$ cat src/rtl/spi_word_slave.sv
// SPI mode-0 word slave: deserialises master writes into rx_data, serialises a held word on reads.
// Define SPI_SLAVE_OVERRUN_EN to build the sticky receive-overrun flag; otherwise overrun reads 0.
`timescale 1ns/1ps
module spi_word_slave #(
    parameter int BUS_WIDTH    = 32,
    parameter int WORD_SIZE_BY = 4
) (
    input  logic                 clk,
    input  logic                 reset,
    input  logic                 sck,
    input  logic                 cs,
    input  logic                 mosi,
    output logic                 miso,
    input  logic                 rw,
    output logic                 intr,
    output logic [BUS_WIDTH-1:0] rx_data,
    output logic                 rx_valid,
    input  logic                 rx_ready,
    input  logic [BUS_WIDTH-1:0] tx_data,
    input  logic                 tx_valid,
    output logic                 tx_ready,
    output logic                 busy,
    output logic                 overrun
);
    localparam int BYTE_W = (WORD_SIZE_BY > 1) ? $clog2(WORD_SIZE_BY) : 1;
    localparam logic [BYTE_W-1:0] LAST_BYTE = BYTE_W'(WORD_SIZE_BY - 1);

    typedef enum logic [1:0] {
        IDLE,
        RX_FRAME,
        TX_FRAME
    } state_t;

    state_t               state;
    logic [2:0]           sck_sync;
    logic [2:0]           cs_sync;
    logic [1:0]           mosi_sync;
    logic [2:0]           bit_cnt;
    logic [BYTE_W-1:0]    byte_cnt;
    logic [2:0]           bit_next;
    logic [BYTE_W-1:0]    byte_next;
    logic [BUS_WIDTH-2:0] rx_shift;
    logic [BUS_WIDTH-1:0] tx_shift;
    logic [BUS_WIDTH-1:0] hold_data;
    logic                 hold_full;
    logic                 mosi_bit;
    logic                 sck_rise;
    logic                 sck_fall;
    logic                 cs_rise;
    logic                 cs_fall;
    logic                 word_end;
    logic                 rx_word_done;
    logic                 tx_word_end;
    logic                 tx_enter;
    logic                 reload;
    logic                 tx_capture;
    logic [BUS_WIDTH-1:0] reload_word;

    // Index 1 is the synchronised level; index 2 is one clk older, used for edge detection.
    always_ff @(posedge clk or posedge reset) begin
        if (reset) begin
            sck_sync  <= 3'b000;
            cs_sync   <= 3'b111;
            mosi_sync <= 2'b00;
        end else begin
            sck_sync  <= {sck_sync[1:0], sck};
            cs_sync   <= {cs_sync[1:0], cs};
            mosi_sync <= {mosi_sync[0], mosi};
        end
    end

    assign mosi_bit = mosi_sync[1];
    assign sck_rise = sck_sync[1] & ~sck_sync[2];
    assign sck_fall = ~sck_sync[1] & sck_sync[2];
    assign cs_rise  = cs_sync[1] & ~cs_sync[2];
    assign cs_fall  = ~cs_sync[1] & cs_sync[2];
    assign busy     = ~cs_sync[1];

    assign bit_next  = bit_cnt + 3'd1;
    assign byte_next = (bit_cnt != 3'd7) ? byte_cnt :
                       (byte_cnt == LAST_BYTE) ? '0 : byte_cnt + BYTE_W'(1);
    assign word_end  = (bit_cnt == 3'd7) && (byte_cnt == LAST_BYTE);

    assign rx_word_done = (state == RX_FRAME) && !cs_rise && sck_rise && word_end;
    assign tx_word_end  = (state == TX_FRAME) && !cs_rise && sck_fall && word_end;
    assign tx_enter     = (state == IDLE) && cs_fall && rw;
    assign reload       = tx_enter || tx_word_end;
    assign tx_capture   = tx_valid && !hold_full;
    assign reload_word  = hold_full ? hold_data : '0;

    assign tx_ready = ~hold_full;
    assign intr     = hold_full;

    // A capture can only happen into an empty holding register, so a reload in the
    // same cycle has already taken the old (empty) content and zero is shifted out.
    always_ff @(posedge clk or posedge reset) begin
        if (reset) begin
            hold_full <= 1'b0;
            hold_data <= '0;
        end else if (tx_capture) begin
            hold_full <= 1'b1;
            hold_data <= tx_data;
        end else if (reload) begin
            hold_full <= 1'b0;
        end
    end

    always_ff @(posedge clk or posedge reset) begin
        if (reset) begin
            state    <= IDLE;
            bit_cnt  <= 3'd0;
            byte_cnt <= '0;
            rx_shift <= '0;
            tx_shift <= '0;
            miso     <= 1'b0;
            rx_data  <= '0;
            rx_valid <= 1'b0;
        end else begin
            if (rx_valid && rx_ready) begin
                rx_valid <= 1'b0;
            end
            if (cs_rise) begin
                state    <= IDLE;
                bit_cnt  <= 3'd0;
                byte_cnt <= '0;
                miso     <= 1'b0;
            end else begin
                case (state)
                    IDLE: begin
                        if (cs_fall) begin
                            bit_cnt  <= 3'd0;
                            byte_cnt <= '0;
                            if (rw) begin
                                state    <= TX_FRAME;
                                tx_shift <= reload_word;
                                miso     <= reload_word[BUS_WIDTH-1];
                            end else begin
                                state <= RX_FRAME;
                            end
                        end
                    end
                    RX_FRAME: begin
                        if (sck_rise) begin
                            rx_shift <= {rx_shift[BUS_WIDTH-3:0], mosi_bit};
                            bit_cnt  <= bit_next;
                            byte_cnt <= byte_next;
                            // A word finishing while the previous one is still held is dropped.
                            if (rx_word_done && !rx_valid) begin
                                rx_data  <= {rx_shift, mosi_bit};
                                rx_valid <= 1'b1;
                            end
                        end
                    end
                    TX_FRAME: begin
                        if (sck_fall) begin
                            bit_cnt  <= bit_next;
                            byte_cnt <= byte_next;
                            if (word_end) begin
                                tx_shift <= reload_word;
                                miso     <= reload_word[BUS_WIDTH-1];
                            end else begin
                                tx_shift <= tx_shift << 1;
                                miso     <= tx_shift[BUS_WIDTH-2];
                            end
                        end
                    end
                    default: state <= IDLE;
                endcase
            end
        end
    end

`ifdef SPI_SLAVE_OVERRUN_EN
    logic overrun_q;

    always_ff @(posedge clk or posedge reset) begin
        if (reset) begin
            overrun_q <= 1'b0;
        end else if (rx_word_done && rx_valid) begin
            overrun_q <= 1'b1;
        end
    end

    assign overrun = overrun_q;
`else
    assign overrun = 1'b0;
`endif

endmodule

$ cat config.mk
export PLATFORM = ihp-sg13g2
export DESIGN_NAME = spi_word_slave
export DESIGN_NICKNAME = d
export VERILOG_FILES = /design/src/rtl/spi_word_slave.sv
export SDC_FILE = /design/constraint.sdc
export NUM_CORES = 1
export LEC_CHECK = 0
export ABC_AREA = 1
export BUFFER_PORTS_ARGS = -buffer_cell sg13g2_buf_2
export CAP_MARGIN = 25
export CORE_MARGIN = 22
export CORE_UTILIZATION = 45
export CTS_BUF_LIST = sg13g2_buf_8
export CTS_CLUSTER_DIAMETER = 150
export DETAILED_ROUTE_END_ITERATION = 10
export PLACE_DENSITY = 0.71
export REMOVE_ABC_BUFFERS = 1
export SETUP_SLACK_MARGIN = 0.4
export SKIP_CTS_REPAIR_TIMING = 1
export SLEW_MARGIN = 20
export SYNTH_ARGS = -nofsm -noshare
export SYNTH_HDL_FRONTEND = slang
export SYNTH_SLANG_ARGS = --single-unit
$ cat constraint.sdc
create_clock -name clk -period 3.4 [get_ports clk]
set_input_delay 0.34 -clock clk [delete_from_list [all_inputs] [get_ports clk]]
set_output_delay 0.34 -clock clk [all_outputs]
set_load 0.05 [all_outputs]
# ---- Yosys cells after proc, flatten, opt, wreduce, memory -nomap -nowiden
# Index checks and enable logic that the tools add are counted.
dict set report op_classes {
  shifts 0
  reduce_logical 28
  multipliers 0
  bitwise_logic 10
  n_lt_le_gt_ge 0
  n_addsub 2
  n_mux 35
  div_mod_pow 0
  eq_ne 13
}
# cell n
set ops {}
lappend ops {{31-bit 2-to-1 mux} 4}
lappend ops {{31-bit one-hot mux with 2 select lines} 1}
lappend ops {{32-bit 2-to-1 mux} 1}
lappend ops {{2-bit 2-to-1 mux} 9}
lappend ops {{3-bit != test (second input constant)} 5}
lappend ops {{1-bit logical AND} 12}
lappend ops {{1-bit 2-to-1 mux} 12}
lappend ops {{3-bit 2-to-1 mux} 4}
lappend ops {{4-bit AND reduction} 3}
lappend ops {{3-bit one-hot mux with 3 select lines} 1}
lappend ops {{2-bit != test (second input constant)} 3}
lappend ops {{1-bit NOT} 6}
lappend ops {{2-bit one-hot mux with 3 select lines} 1}
lappend ops {{5-bit AND reduction} 1}
lappend ops {{1-bit bitwise AND} 4}
lappend ops {{2-bit equality test (second input constant)} 2}
lappend ops {{2-bit one-hot mux with 2 select lines} 1}
lappend ops {{2-bit nonzero test} 2}
lappend ops {{4-bit nonzero test} 1}
lappend ops {{3-bit by 1-bit adder with 3-bit output (second input constant)} 1}
lappend ops {{3-bit equality test (second input constant)} 1}
lappend ops {{1-bit logical NOT} 3}
lappend ops {{3-bit AND reduction} 1}
lappend ops {{3-bit nonzero test} 1}
lappend ops {{other kinds (8)} 8}
dict set report totals {
  latchBits 0
  output_inout_bits 38
  romBits 0
  mem_bits_rw 0
  reg_bits 144
  mem_count 0
  in_bits 40
}

# ---- Logic depth before layout (Yosys ltp)
# Gate-level depths: netlist of the first run.
dict set report depth {
  word_depth 11
  mapped_depth 12
  ltp_nobuf 9
}

# ---- Least setup slack after synthesis of the first run
# Ideal clock, no wire load.
dict set report synth_timing {
  path_kind {register to register}
  start {register hold_full, in the netlist intr}
  end {register hold_data[10]}
  arrival_time_ns 1.210
  stages_incl_launch_ff 6
  n_path_buf 2
  synth_period_minus_slack_ns 1.331
  slack_ns 2.069
  setup_ns 0.122
  path_cell_list {dfrbpq_1 -> inv_1 -> nand2_1 -> buf_1 -> buf_1 -> mux2_1}
}
dict set report synth_via {
  elab_chain_cells 2
}
# element line_no
set synth_rtl {}
lappend synth_rtl {{start, declared} 45} ;# logic hold_full;
lappend synth_rtl {{start signal, assigned} 98} ;# hold_full <= 1'b0;
lappend synth_rtl {{start signal, assigned} 101} ;# hold_full <= 1'b1;
lappend synth_rtl {{start signal, assigned} 104} ;# hold_full <= 1'b0;
lappend synth_rtl {{1-bit logical NOT} 88} ;# assign tx_capture = tx_valid && !hold_full;
lappend synth_rtl {{1-bit logical AND} 88}
lappend synth_rtl {{end signal, assigned} 102} ;# hold_data <= tx_data;
lappend synth_rtl {{end, declared} 44} ;# logic [BUS_WIDTH-1:0] hold_data;
# Every way passes these cells.
# A chain may end at the register's enable or synchronous reset.

# ---- Final worst setup path of the first run
dict set report layout_timing {
  start {register state[0]}
  end {register rx_data[0]}
}
dict set report layout_via {
  elab_chain_cells 6
}
# element line_no
set layout_rtl {}
lappend layout_rtl {{start, declared} 34} ;# state_t state;
lappend layout_rtl {{start signal, assigned} 110} ;# state <= IDLE;
lappend layout_rtl {{start signal, assigned} 123} ;# state <= IDLE;
lappend layout_rtl {{start signal, assigned} 134} ;# state <= TX_FRAME;
lappend layout_rtl {{2-bit by 1-bit equality test with 1-bit output (*)} {84, 128}}
lappend layout_rtl {{1-bit logical AND (3 in series)} 84} ;# assign rx_word_done = (state == RX_FRAME) && !cs_rise && sck_rise && word_end;
lappend layout_rtl {{1-bit logical AND} 148} ;# if (rx_word_done && !rx_valid) begin
lappend layout_rtl {{4-bit AND reduction (no line) (*)} -}
lappend layout_rtl {{end signal, assigned} 149} ;# rx_data <= {rx_shift, mosi_bit};
lappend layout_rtl {{end, declared} 16} ;# output logic [BUS_WIDTH-1:0] rx_data,
# Every way passes the cells marked *; elsewhere a longest branch is shown, timed or not.

==> flow_metrics.env, run 1 <==
export IMPL_outcome="finished with violations"
export IMPL_violated_checks="fanout limit"
export IMPL_timing_final_ws_setup_ns=1.53
export IMPL_finalNetCount=832
export IMPL_regArea_um2=7050
export IMPL_first_global_vias=4892
export IMPL_metal4RoutedLength_um=272
export IMPL_grt_first_pass_wirelength_mm=30.9
export IMPL_areaGrowthSynthToFinish_pct=17.4
export IMPL_cts_tree="built"
export IMPL_synth_yosys_seq_area_share_pct=61.9
export IMPL_vias_post_dr=4594
export IMPL_tritoncts_num_buffers=49
export IMPL_combinational_family_with_the_most_area_after_synthesis="simple AND/OR/NAND/NOR gates"
export IMPL_ir_drop_mv=4.41
export IMPL_grt_use_total_pct=6.41
export IMPL_max_clock_path_buffers=3
export IMPL_setup_violations_final=0
export IMPL_die_w_um=203
export IMPL_post_place_ws_ns=1.58
export IMPL_post_dp_hpwl_mm=14.4
export IMPL_synth_compound_area_share_pct=5.94
export IMPL_remaining_drc_errors=0
export IMPL_num_fill_cells=1335
export IMPL_htree_num_levels=5
export IMPL_io_pin_count=78
export IMPL_timing_critical_path_from_type="register"
export IMPL_port_buffers=76
export IMPL_setup_slack_of_the_most_critical_reg_to_reg_path_ns=1.53
export IMPL_insertion_delay_ns=0.30
export IMPL_maximum_number_of_pins_on_one_net_before_global_route_repair=17
export IMPL_rsz_0062_raised_after_global_routing="false"
export IMPL_arrival_ns=2.03
export IMPL_synth_mux_area_fraction_pct=5.10
export IMPL_ys_warn_count=1
export IMPL_vias_per_cell=5.70
export IMPL_gp_congestion=0.527
export IMPL_initial_utilization_pct=46.3
export IMPL_setup_total_negative_slack_ns=0
export IMPL_timing_clock_skew_ns=0.00486
export IMPL_multi_input_comb_area_um2=3620
export IMPL_gr_total_overflow=0
export IMPL_synth_main_ff_cell="dfrbpq_1"
export IMPL_synth_lib_cells_used_distinct=24
export IMPL_drtAntennaViolNets=0
export IMPL_p_leak_nw=788
export IMPL_mappedNetlistArea_um2=11400
export IMPL_crit_path_max_fanout=8
export IMPL_finalHoldViolations=0
export IMPL_timing_worst_slew_pin_value_ns=0.315
export IMPL_detail_route_wirelength_metal2_mm=10.5
export IMPL_maxSlewHeadroom_pct=87.4
export IMPL_clock_transition_at_the_register_clock_pins_on_the_worst_setup_and_hold_paths_after_cts_ns=0.02
export IMPL_floorplan_die_height_um=203
export IMPL_worst_endpoint_required_ns=3.56
export IMPL_num_tap_cells=0
export IMPL_layout_min_cycle_time_ns=1.87
export IMPL_wl_metal3_mm=8.61
export IMPL_worst_setup_path_type="reg -> reg"
export IMPL_post_synthesis_register_bit_count=144
export IMPL_min_path_type="in -> reg"
export IMPL_clock_root_buffer="buf_8"
export IMPL_cp_end_kind="register"
export IMPL_drt_pass1_iterations=4
export IMPL_synthXorXnorAreaFrac_pct=0.127
export IMPL_fin_crit_sh_pct=54.9
export IMPL_drive_gt1_share_pct=17.6
export IMPL_drv_fanout=1
export IMPL_synth_simple_area_share_pct=20.6
export IMPL_drt_first_iter_violations=181
export IMPL_fin_max_slew_vios=0
export IMPL_max_cap_viol_count=0
export IMPL_syn_area_cell_um2=17.9
export IMPL_grt_antenna_before_repair=0
export IMPL_core_area_um2=24600
export IMPL_tritoncts_num_sinks=144
export IMPL_wl_per_instance_um=24.0
export IMPL_wirelength_mm=19.4
export IMPL_maxClockFrequency_mhz=536
export IMPL_dieArea_um2=41200
export IMPL_syn_inst=635
export IMPL_num_rows=41
export IMPL_pwr_density_cell_nw_per_um2=391
export IMPL_diodes=0
==> cell families after synthesis <==
kind of cell / count (synthesis)
simple gates: 298
mux: 32
flops: 144
xor+xnor: 1
buf+inv: 85
other cells: 1
compound gates: 74
==> report_power, final <==
| part | internal [W] | switching, W | total [W] |
|---|---|---|---|
| registers | 0.00286 | 0.000147 | 0.00301 |
| logic | 0.000309 | 0.000297 | 0.000606 |
| clock network | 0.00107 | 0.000547 | 0.00161 |
==> layer usage <==
layer	share of wire, %	vias up	GRT usage, %
Metal1	-	2461	-
Metal2	54	2074	16.1
Metal3	44	59	10.2
Metal4	1.4	0	0
Metal5	0	-	0
==> cells in the final DEF (no fill, tap or decap), types with 2 or more instances in the layout <==
cell,instances
nand3_1,37
buf_2,77
nor2_2,5
inv_1,63
nand2b_1,28
nand2_1,206
dfrbpq_1,144
buf_1,65
nor2b_1,3
mux2_1,32
nand2_2,6
o21ai_1,65
a21oi_1,8
buf_8,49
nor2_1,9
inv_2,2
==> worst max-delay path, stage by stage (launching register included) <==
cell      delay (ns)
dfrbpq_1        0.24
inv_2           0.06
nor2_2          0.07
nand2_2         0.09
nor2_2          0.15
nand3_1         0.32
buf_1           0.21
buf_1           0.14
buf_1           0.14
buf_1           0.16
o21ai_1         0.13
==> worst paths after layout <==
path                                    from             to  cells after the start
worst min-delay path                     sck    sck_sync[0]                      1
max in group asynchronous              reset  hold_data[25]                      6
worst min register to register  mosi_sync[0]   mosi_sync[1]                      0
worst max-delay path                state[0]     rx_data[0]                     10
worst max register to register      state[0]     rx_data[0]                     10
min in group asynchronous              reset     rx_data[7]                      2
==> cell usage after synthesis, types with 8 or more instances <==
cell / count / area [um2]
a21oi_1: 8 / 72.6
buf_1: 15 / 109
buf_2: 11 / 99.8
buf_8: 9 / 212
dfrbpq_1: 144 / 7050
inv_1: 47 / 256
mux2_1: 32 / 581
nand2_1: 206 / 1500
nand2b_1: 28 / 254
nand3_1: 37 / 336
nor2_1: 9 / 65.3
o21ai_1: 65 / 590
==> per-stage QoR <==
stage	utilization [%]	cell area (um2)	total power, W	cells	hold slack [ns]
floorplan	-	11000	0.00347	599	0.184
global placement	49.2	12100	0.00360	741	0.185
detailed placement	49.2	12100	0.00363	741	0.188
CTS	54.3	13400	0.00526	806	0.108
global route	54.3	13400	0.00545	806	0.0968
finish	54.3	13400	0.00523	806	0.128
==> cell type report <==
| cell class | instances | area share, % |
|---|---|---|
| Timing Repair Buffer | 142 | 8.76 |
| Clock buffer | 49 | 8.65 |
| Inverter | 49 | 2.02 |
| Tie cell | 1 | 0.0543 |
| Clock inverter | 16 | 0.652 |
| Sequential cell | 144 | 52.8 |
| Multi-Input combinational cell | 405 | 27.1 |
==> state kept, by name (all words and copies together) (netlist names) <==
signal     cells
byte_cnt       2
state          2
intr           1
rx_valid       1
tx_shift      31
rx_shift      31
bit_cnt        3
rx_data       32
cs_sync        3
miso           1
hold_data     32
mosi_sync      2
sck_sync       3
(Power assumes the default switching activity.)
==> run 2: changes to the inputs <==
==> constraint.sdc (replaced) <==
create_clock -name clk -period 2 [get_ports clk]
set_input_delay 0.2 -clock clk [delete_from_list [all_inputs] [get_ports clk]]
set_output_delay 0.2 -clock clk [all_outputs]
set_load 0.05 [all_outputs]
==> flow_metrics.env, run 2 (same netlist as run 1, synthesis figures left out) <==
export IMPL_share_comb_of_total_power_pct=11.7
export IMPL_remaining_drc_errors=0
export IMPL_vias_post_dr=4606
export IMPL_timing_critical_path_from_type="register"
export IMPL_drt_pass1_iterations=4
export IMPL_maxClockFrequency_mhz=698
export IMPL_port_buffers=76
export IMPL_layout_commonest_cell="nand2_1"
export IMPL_drt_first_iter_violations=195
export IMPL_min_path_type="in -> reg"
export IMPL_violated_checks="fanout limit"
export IMPL_num_rows=41
export IMPL_diodes=0
export IMPL_dieArea_um2=41200
export IMPL_rsz_0062_raised_after_global_routing="false"
export IMPL_final_cell_count_no_fill=818
export IMPL_max_cap_viol_count=0
export IMPL_pwr_density_cell_nw_per_um2=659
export IMPL_core_area_um2=24600
export IMPL_clock_root_buffer="buf_8"
export IMPL_largest_registers="hold_data (32), rx_data (32)"
export IMPL_die_w_um=203
export IMPL_maximum_number_of_pins_on_one_net_before_global_route_repair=17
export IMPL_peak_per_stage_delay_on_the_critical_path_ns=0.22
export IMPL_arrival_ns=1.60
export IMPL_num_tap_cells=0
export IMPL_gr_total_overflow=0
export IMPL_timing_clock_skew_ns=0.00638
export IMPL_grt_use_total_pct=6.37
export IMPL_wl_per_instance_um=23.5
export IMPL_ir_drop_mv=7.58
export IMPL_insertion_delay_ns=0.30
export IMPL_tritoncts_num_sinks=144
export IMPL_post_dp_hpwl_mm=14.4
export IMPL_initial_utilization_pct=46.3
export IMPL_worst_setup_path_type="reg -> reg"
export IMPL_vias_per_cell=5.63
export IMPL_drtAntennaViolNets=0
export IMPL_drive_gt1_share_pct=18.3
export IMPL_areaGrowthSynthToFinish_pct=18.6
export IMPL_maxSlewHeadroom_pct=89.4
export IMPL_crit_path_max_fanout=7
export IMPL_gp_congestion=0.528
export IMPL_outcome="finished with violations"
export IMPL_crit_chain="inv_1 > nand2_2 > nand2_2 > nor2_2 > buf_1 > buf_2 > buf_1 > buf_2 > nand2_1 > o21ai_1"
export IMPL_crit_slowest_cell="dfrbpq_1"
export IMPL_io_pin_count=78
export IMPL_seq_power_share_pct=57.5
export IMPL_cts_tree="built"
export IMPL_intPower_w=0.00722
export IMPL_placed_instances=748
export IMPL_fin_crit_sh_pct=71.7
export IMPL_wirelength_mm=19.2
export IMPL_max_clock_path_buffers=3
export IMPL_setup_total_negative_slack_ns=0
export IMPL_cp_end_kind="register"
export IMPL_grt_first_pass_wirelength_mm=30.7
export IMPL_finalNetCount=844
export IMPL_tritoncts_num_buffers=49
export IMPL_drv_fanout=1
export IMPL_clock_transition_at_the_register_clock_pins_on_the_worst_setup_and_hold_paths_after_cts_ns=0.03
export IMPL_first_global_vias=4897
export IMPL_layout_cells_most_common_list="206 x nand2_1, 144 x dfrbpq_1, 82 x buf_2, 66 x buf_1, 65 x o21ai_1"
export IMPL_p_leak_nw=779
export IMPL_htree_num_levels=5
export IMPL_fin_max_slew_vios=0
export IMPL_worst_endpoint_required_ns=2.17
export IMPL_setup_violations_final=0
export IMPL_power_clock_fraction_pct=30.8
export IMPL_power_switching_w=0.00168
export IMPL_power_share_switching_pct=18.9
export IMPL_floorplan_die_height_um=203
export IMPL_layout_min_cycle_time_ns=1.43
export IMPL_finalHoldViolations=0
export IMPL_grt_antenna_before_repair=0
export IMPL_timing_worst_slew_pin_value_ns=0.265
## run 2: cell count changes in the layout (fill, tap and decap cells not counted)
| cell | delta |
|---|---|
| buf_1 | +1 |
| buf_4 | +3 |
| buf_2 | +5 |
| dlygate4sd3_1 | +3 |
## run 2: path summary, 6_finish.rpt
check,start,to,slack (ns),depth (start not counted)
min reg2reg,mosi_sync[0],mosi_sync[1],0.19,0
min in group asynchronous,reset,hold_data[11],0.35,3
min,rx_ready,rx_valid,0.05,2
max,cs_sync[1],rx_shift[1],0.57,10
max reg2reg,cs_sync[1],rx_shift[1],0.57,10
max in group asynchronous,reset,rx_shift[25],1.11,5
## run 2: metal layers
metal   global-route usage, %  routed length [um]
Metal2                   15.6               10100
Metal3                   10.4                8640
Metal4                 0.0427                 452
Metal5                      0                   0
## run 2: layout make-up
cell class | instances | area [um2]
Inverter | 49 | 270
Sequential cell | 144 | 7050
Fill cell | 1335 | 11100
Tie cell | 1 | 7.26
Timing Repair Buffer | 154 | 1320
Multi-Input combinational cell | 405 | 3620
Clock buffer | 49 | 1160
Clock inverter | 16 | 87.1
## run 2: power by group through the flow
stage | Combinational [W] | Clock (W) | Sequential (W)
3_5_place_dp | 0.00103 | 0 | 0.00516
6_report | 0.00104 | 0.00274 | 0.00512
2_1_floorplan | 0.000791 | 0 | 0.00511
4_1_cts | 0.00104 | 0.00278 | 0.00513
5_1_grt | 0.00117 | 0.00291 | 0.00518
3_3_place_gp | 0.000993 | 0 | 0.00514
## run 2: stage by stage
step / util [%] / power, W / area [um2] / hold WS [ns] / worst slack, ns
2_1_floorplan: - / 0.00590 / 11000 / 0.184 / -1.26
3_3_place_gp: 49.5 / 0.00613 / 12200 / 0.185 / 0.583
3_5_place_dp: 49.5 / 0.00619 / 12200 / 0.186 / 0.489
4_1_cts: 54.6 / 0.00895 / 13400 / -0.0329 / 0.488
5_1_grt: 54.9 / 0.00926 / 13500 / 0.0309 / 0.419
6_report: 54.9 / 0.00890 / 13500 / 0.0536 / 0.566
## run 2: critical path, delay by kind of cell (launching register included)
kind	cells	cell delay, ns
AND/OR/NAND/NOR	4	0.39
buffers and inverters	5	0.64
AO/OA/AOI/OAI	1	0.05
flip-flops	1	0.22
==> run 3: changes to the inputs <==
--- a/config.mk
+++ b/config.mk
@@ -13,7 +13,7 @@
 export CTS_BUF_LIST = sg13g2_buf_8
 export CTS_CLUSTER_DIAMETER = 150
 export DETAILED_ROUTE_END_ITERATION = 10
-export PLACE_DENSITY = 0.71
+export PLACE_DENSITY = 0.74
 export REMOVE_ABC_BUFFERS = 1
 export SETUP_SLACK_MARGIN = 0.4
 export SKIP_CTS_REPAIR_TIMING = 1
==> constraint.sdc (replaced) <==
create_clock -name clk -period 1.2 [get_ports clk]
set_input_delay 0.12 -clock clk [delete_from_list [all_inputs] [get_ports clk]]
set_output_delay 0.12 -clock clk [all_outputs]
set_load 0.05 [all_outputs]
==> flow_metrics.env, run 3 (same netlist as run 1, synthesis figures left out) <==
export IMPL_drtAntennaViolNets=0
export IMPL_layout_cells_most_common_list="137 x nand2_1, 137 x dfrbpq_1, 75 x nand2_2, 74 x buf_8, 70 x buf_2"
export IMPL_areaGrowthSynthToFinish_pct=37.8
export IMPL_grt_use_total_pct=6.55
export IMPL_placed_instances=765
export IMPL_wl_per_instance_um=24.8
export IMPL_diodes=0
export IMPL_gr_total_overflow=0
export IMPL_max_clock_path_buffers=3
export IMPL_num_tap_cells=0
export IMPL_core_area_um2=24600
export IMPL_violated_checks="fanout limit, setup timing"
export IMPL_num_rows=41
export IMPL_worst_setup_path_type="reg -> reg"
export IMPL_vias_per_cell=5.75
export IMPL_worst_endpoint_required_ns=1.36
export IMPL_timing_worst_slew_pin_value_ns=0.225
export IMPL_setup_total_negative_slack_ns=-0.0104
export IMPL_drv_fanout=1
export IMPL_htree_num_levels=5
export IMPL_crit_path_max_fanout=8
export IMPL_arrival_ns=1.36
export IMPL_area_after_detailed_placement_um2=12500
export IMPL_maximum_number_of_pins_on_one_net_before_global_route_repair=17
export IMPL_outcome="finished with violations"
export IMPL_insertion_delay_ns=0.30
export IMPL_cp_end_kind="register"
export IMPL_peak_per_stage_delay_on_the_critical_path_ns=0.19
export IMPL_ir_drop_mv=23.2
export IMPL_finalNetCount=921
export IMPL_cp_num_buf_inv=4
export IMPL_layout_min_cycle_time_ns=1.21
export IMPL_min_path_type="in -> reg"
export IMPL_tritoncts_num_buffers=49
export IMPL_timing_final_ws_setup_ns=-0.00569
export IMPL_largest_registers="hold_data (32), rx_data (32)"
export IMPL_grt_antenna_before_repair=0
export IMPL_final_cell_count_no_fill=895
export IMPL_maxClockFrequency_mhz=829
export IMPL_maxSlewHeadroom_pct=91.0
export IMPL_setup_violations_final=2
export IMPL_clock_root_buffer="buf_8"
export IMPL_crit_slowest_cell="dfrbpq_2"
export IMPL_layout_core_utilization_pct=63.7
export IMPL_critical_path_top_delay_family="simple AND/OR/NAND/NOR gates"
export IMPL_finalHoldViolations=0
export IMPL_tritoncts_num_sinks=144
export IMPL_die_w_um=203
export IMPL_cts_tree="built"
export IMPL_fin_crit_sh_pct=100
export IMPL_first_global_vias=5060
export IMPL_crit_chain="nand2_2 > nor2b_2 > nand2_2 > inv_2 > nand3_1 > buf_4 > buf_16 > buf_16 > o21ai_1"
export IMPL_remaining_drc_errors=0
export IMPL_rsz_0062_raised_after_global_routing="true"
export IMPL_finalInstanceArea_um2=15700
export IMPL_initial_utilization_pct=46.3
export IMPL_drt_pass1_iterations=4
export IMPL_p_leak_nw=710
export IMPL_pwr_density_cell_nw_per_um2=995
export IMPL_grt_first_pass_wirelength_mm=31.7
export IMPL_max_cap_viol_count=0
export IMPL_drt_first_iter_violations=286
export IMPL_timing_clock_skew_ns=0.00524
export IMPL_post_dp_hpwl_mm=14.9
export IMPL_port_buffers=76
export IMPL_timing_critical_path_from_type="register"
export IMPL_timing_hold_ws_ns=0.0185
export IMPL_wirelength_mm=22.2
export IMPL_dieArea_um2=41200
export IMPL_gp_congestion=0.530
export IMPL_fin_max_slew_vios=0
export IMPL_io_pin_count=78
export IMPL_vias_post_dr=5148
export IMPL_clock_transition_at_the_register_clock_pins_on_the_worst_setup_and_hold_paths_after_cts_ns=0.02
export IMPL_floorplan_die_height_um=203
export IMPL_drive_gt1_share_pct=33.4
[run 3: path summary, 6_finish.rpt]
path / endpoint / cells after the start / startpoint / slack [ns]
max: rx_data[2] / 9 / bit_cnt[0] / -0.006
min: hold_data[24] / 2 / tx_data[24] / 0.02
max reg2reg: rx_data[2] / 9 / bit_cnt[0] / -0.006
min reg2reg: mosi_sync[1] / 0 / mosi_sync[0] / 0.19
max in group asynchronous: rx_data[13] / 4 / reset / 0.55
min in group asynchronous: mosi_sync[1] / 2 / reset / 0.20
[run 3: routing by layer]
metal / wire length, um / GRT usage, % / vias up
Metal1: - / - / 2654
Metal2: 12400 / 16.5 / 2375
Metal3: 9110 / 10.4 / 117
Metal4: 659 / 0.0855 / 2
Metal5: 3 / 0 / -
[run 3: power breakdown]
group	internal, W	switching (W)
clock network	0.00302	0.00155
registers	0.00813	0.000472
logic	0.00137	0.00107
total	0.0125	0.00309
[run 3: layout make-up]
cell class,instances,area (um2)
Inverter,49,279
Sequential cell,144,7070
Fill cell,1124,8930
Tie cell,1,7.26
Timing Repair Buffer,231,3220
Multi-Input combinational cell,405,3880
Clock buffer,49,1160
Clock inverter,16,87.1
[run 3: through the flow]
stage          power (W)  setup slack (ns)
3_3_place_gp      0.0103            0.0139
5_1_grt           0.0162           -0.0836
2_1_floorplan    0.00984             -2.06
4_1_cts           0.0150           -0.0761
3_5_place_dp      0.0104           -0.0551
6_report          0.0156          -0.00569
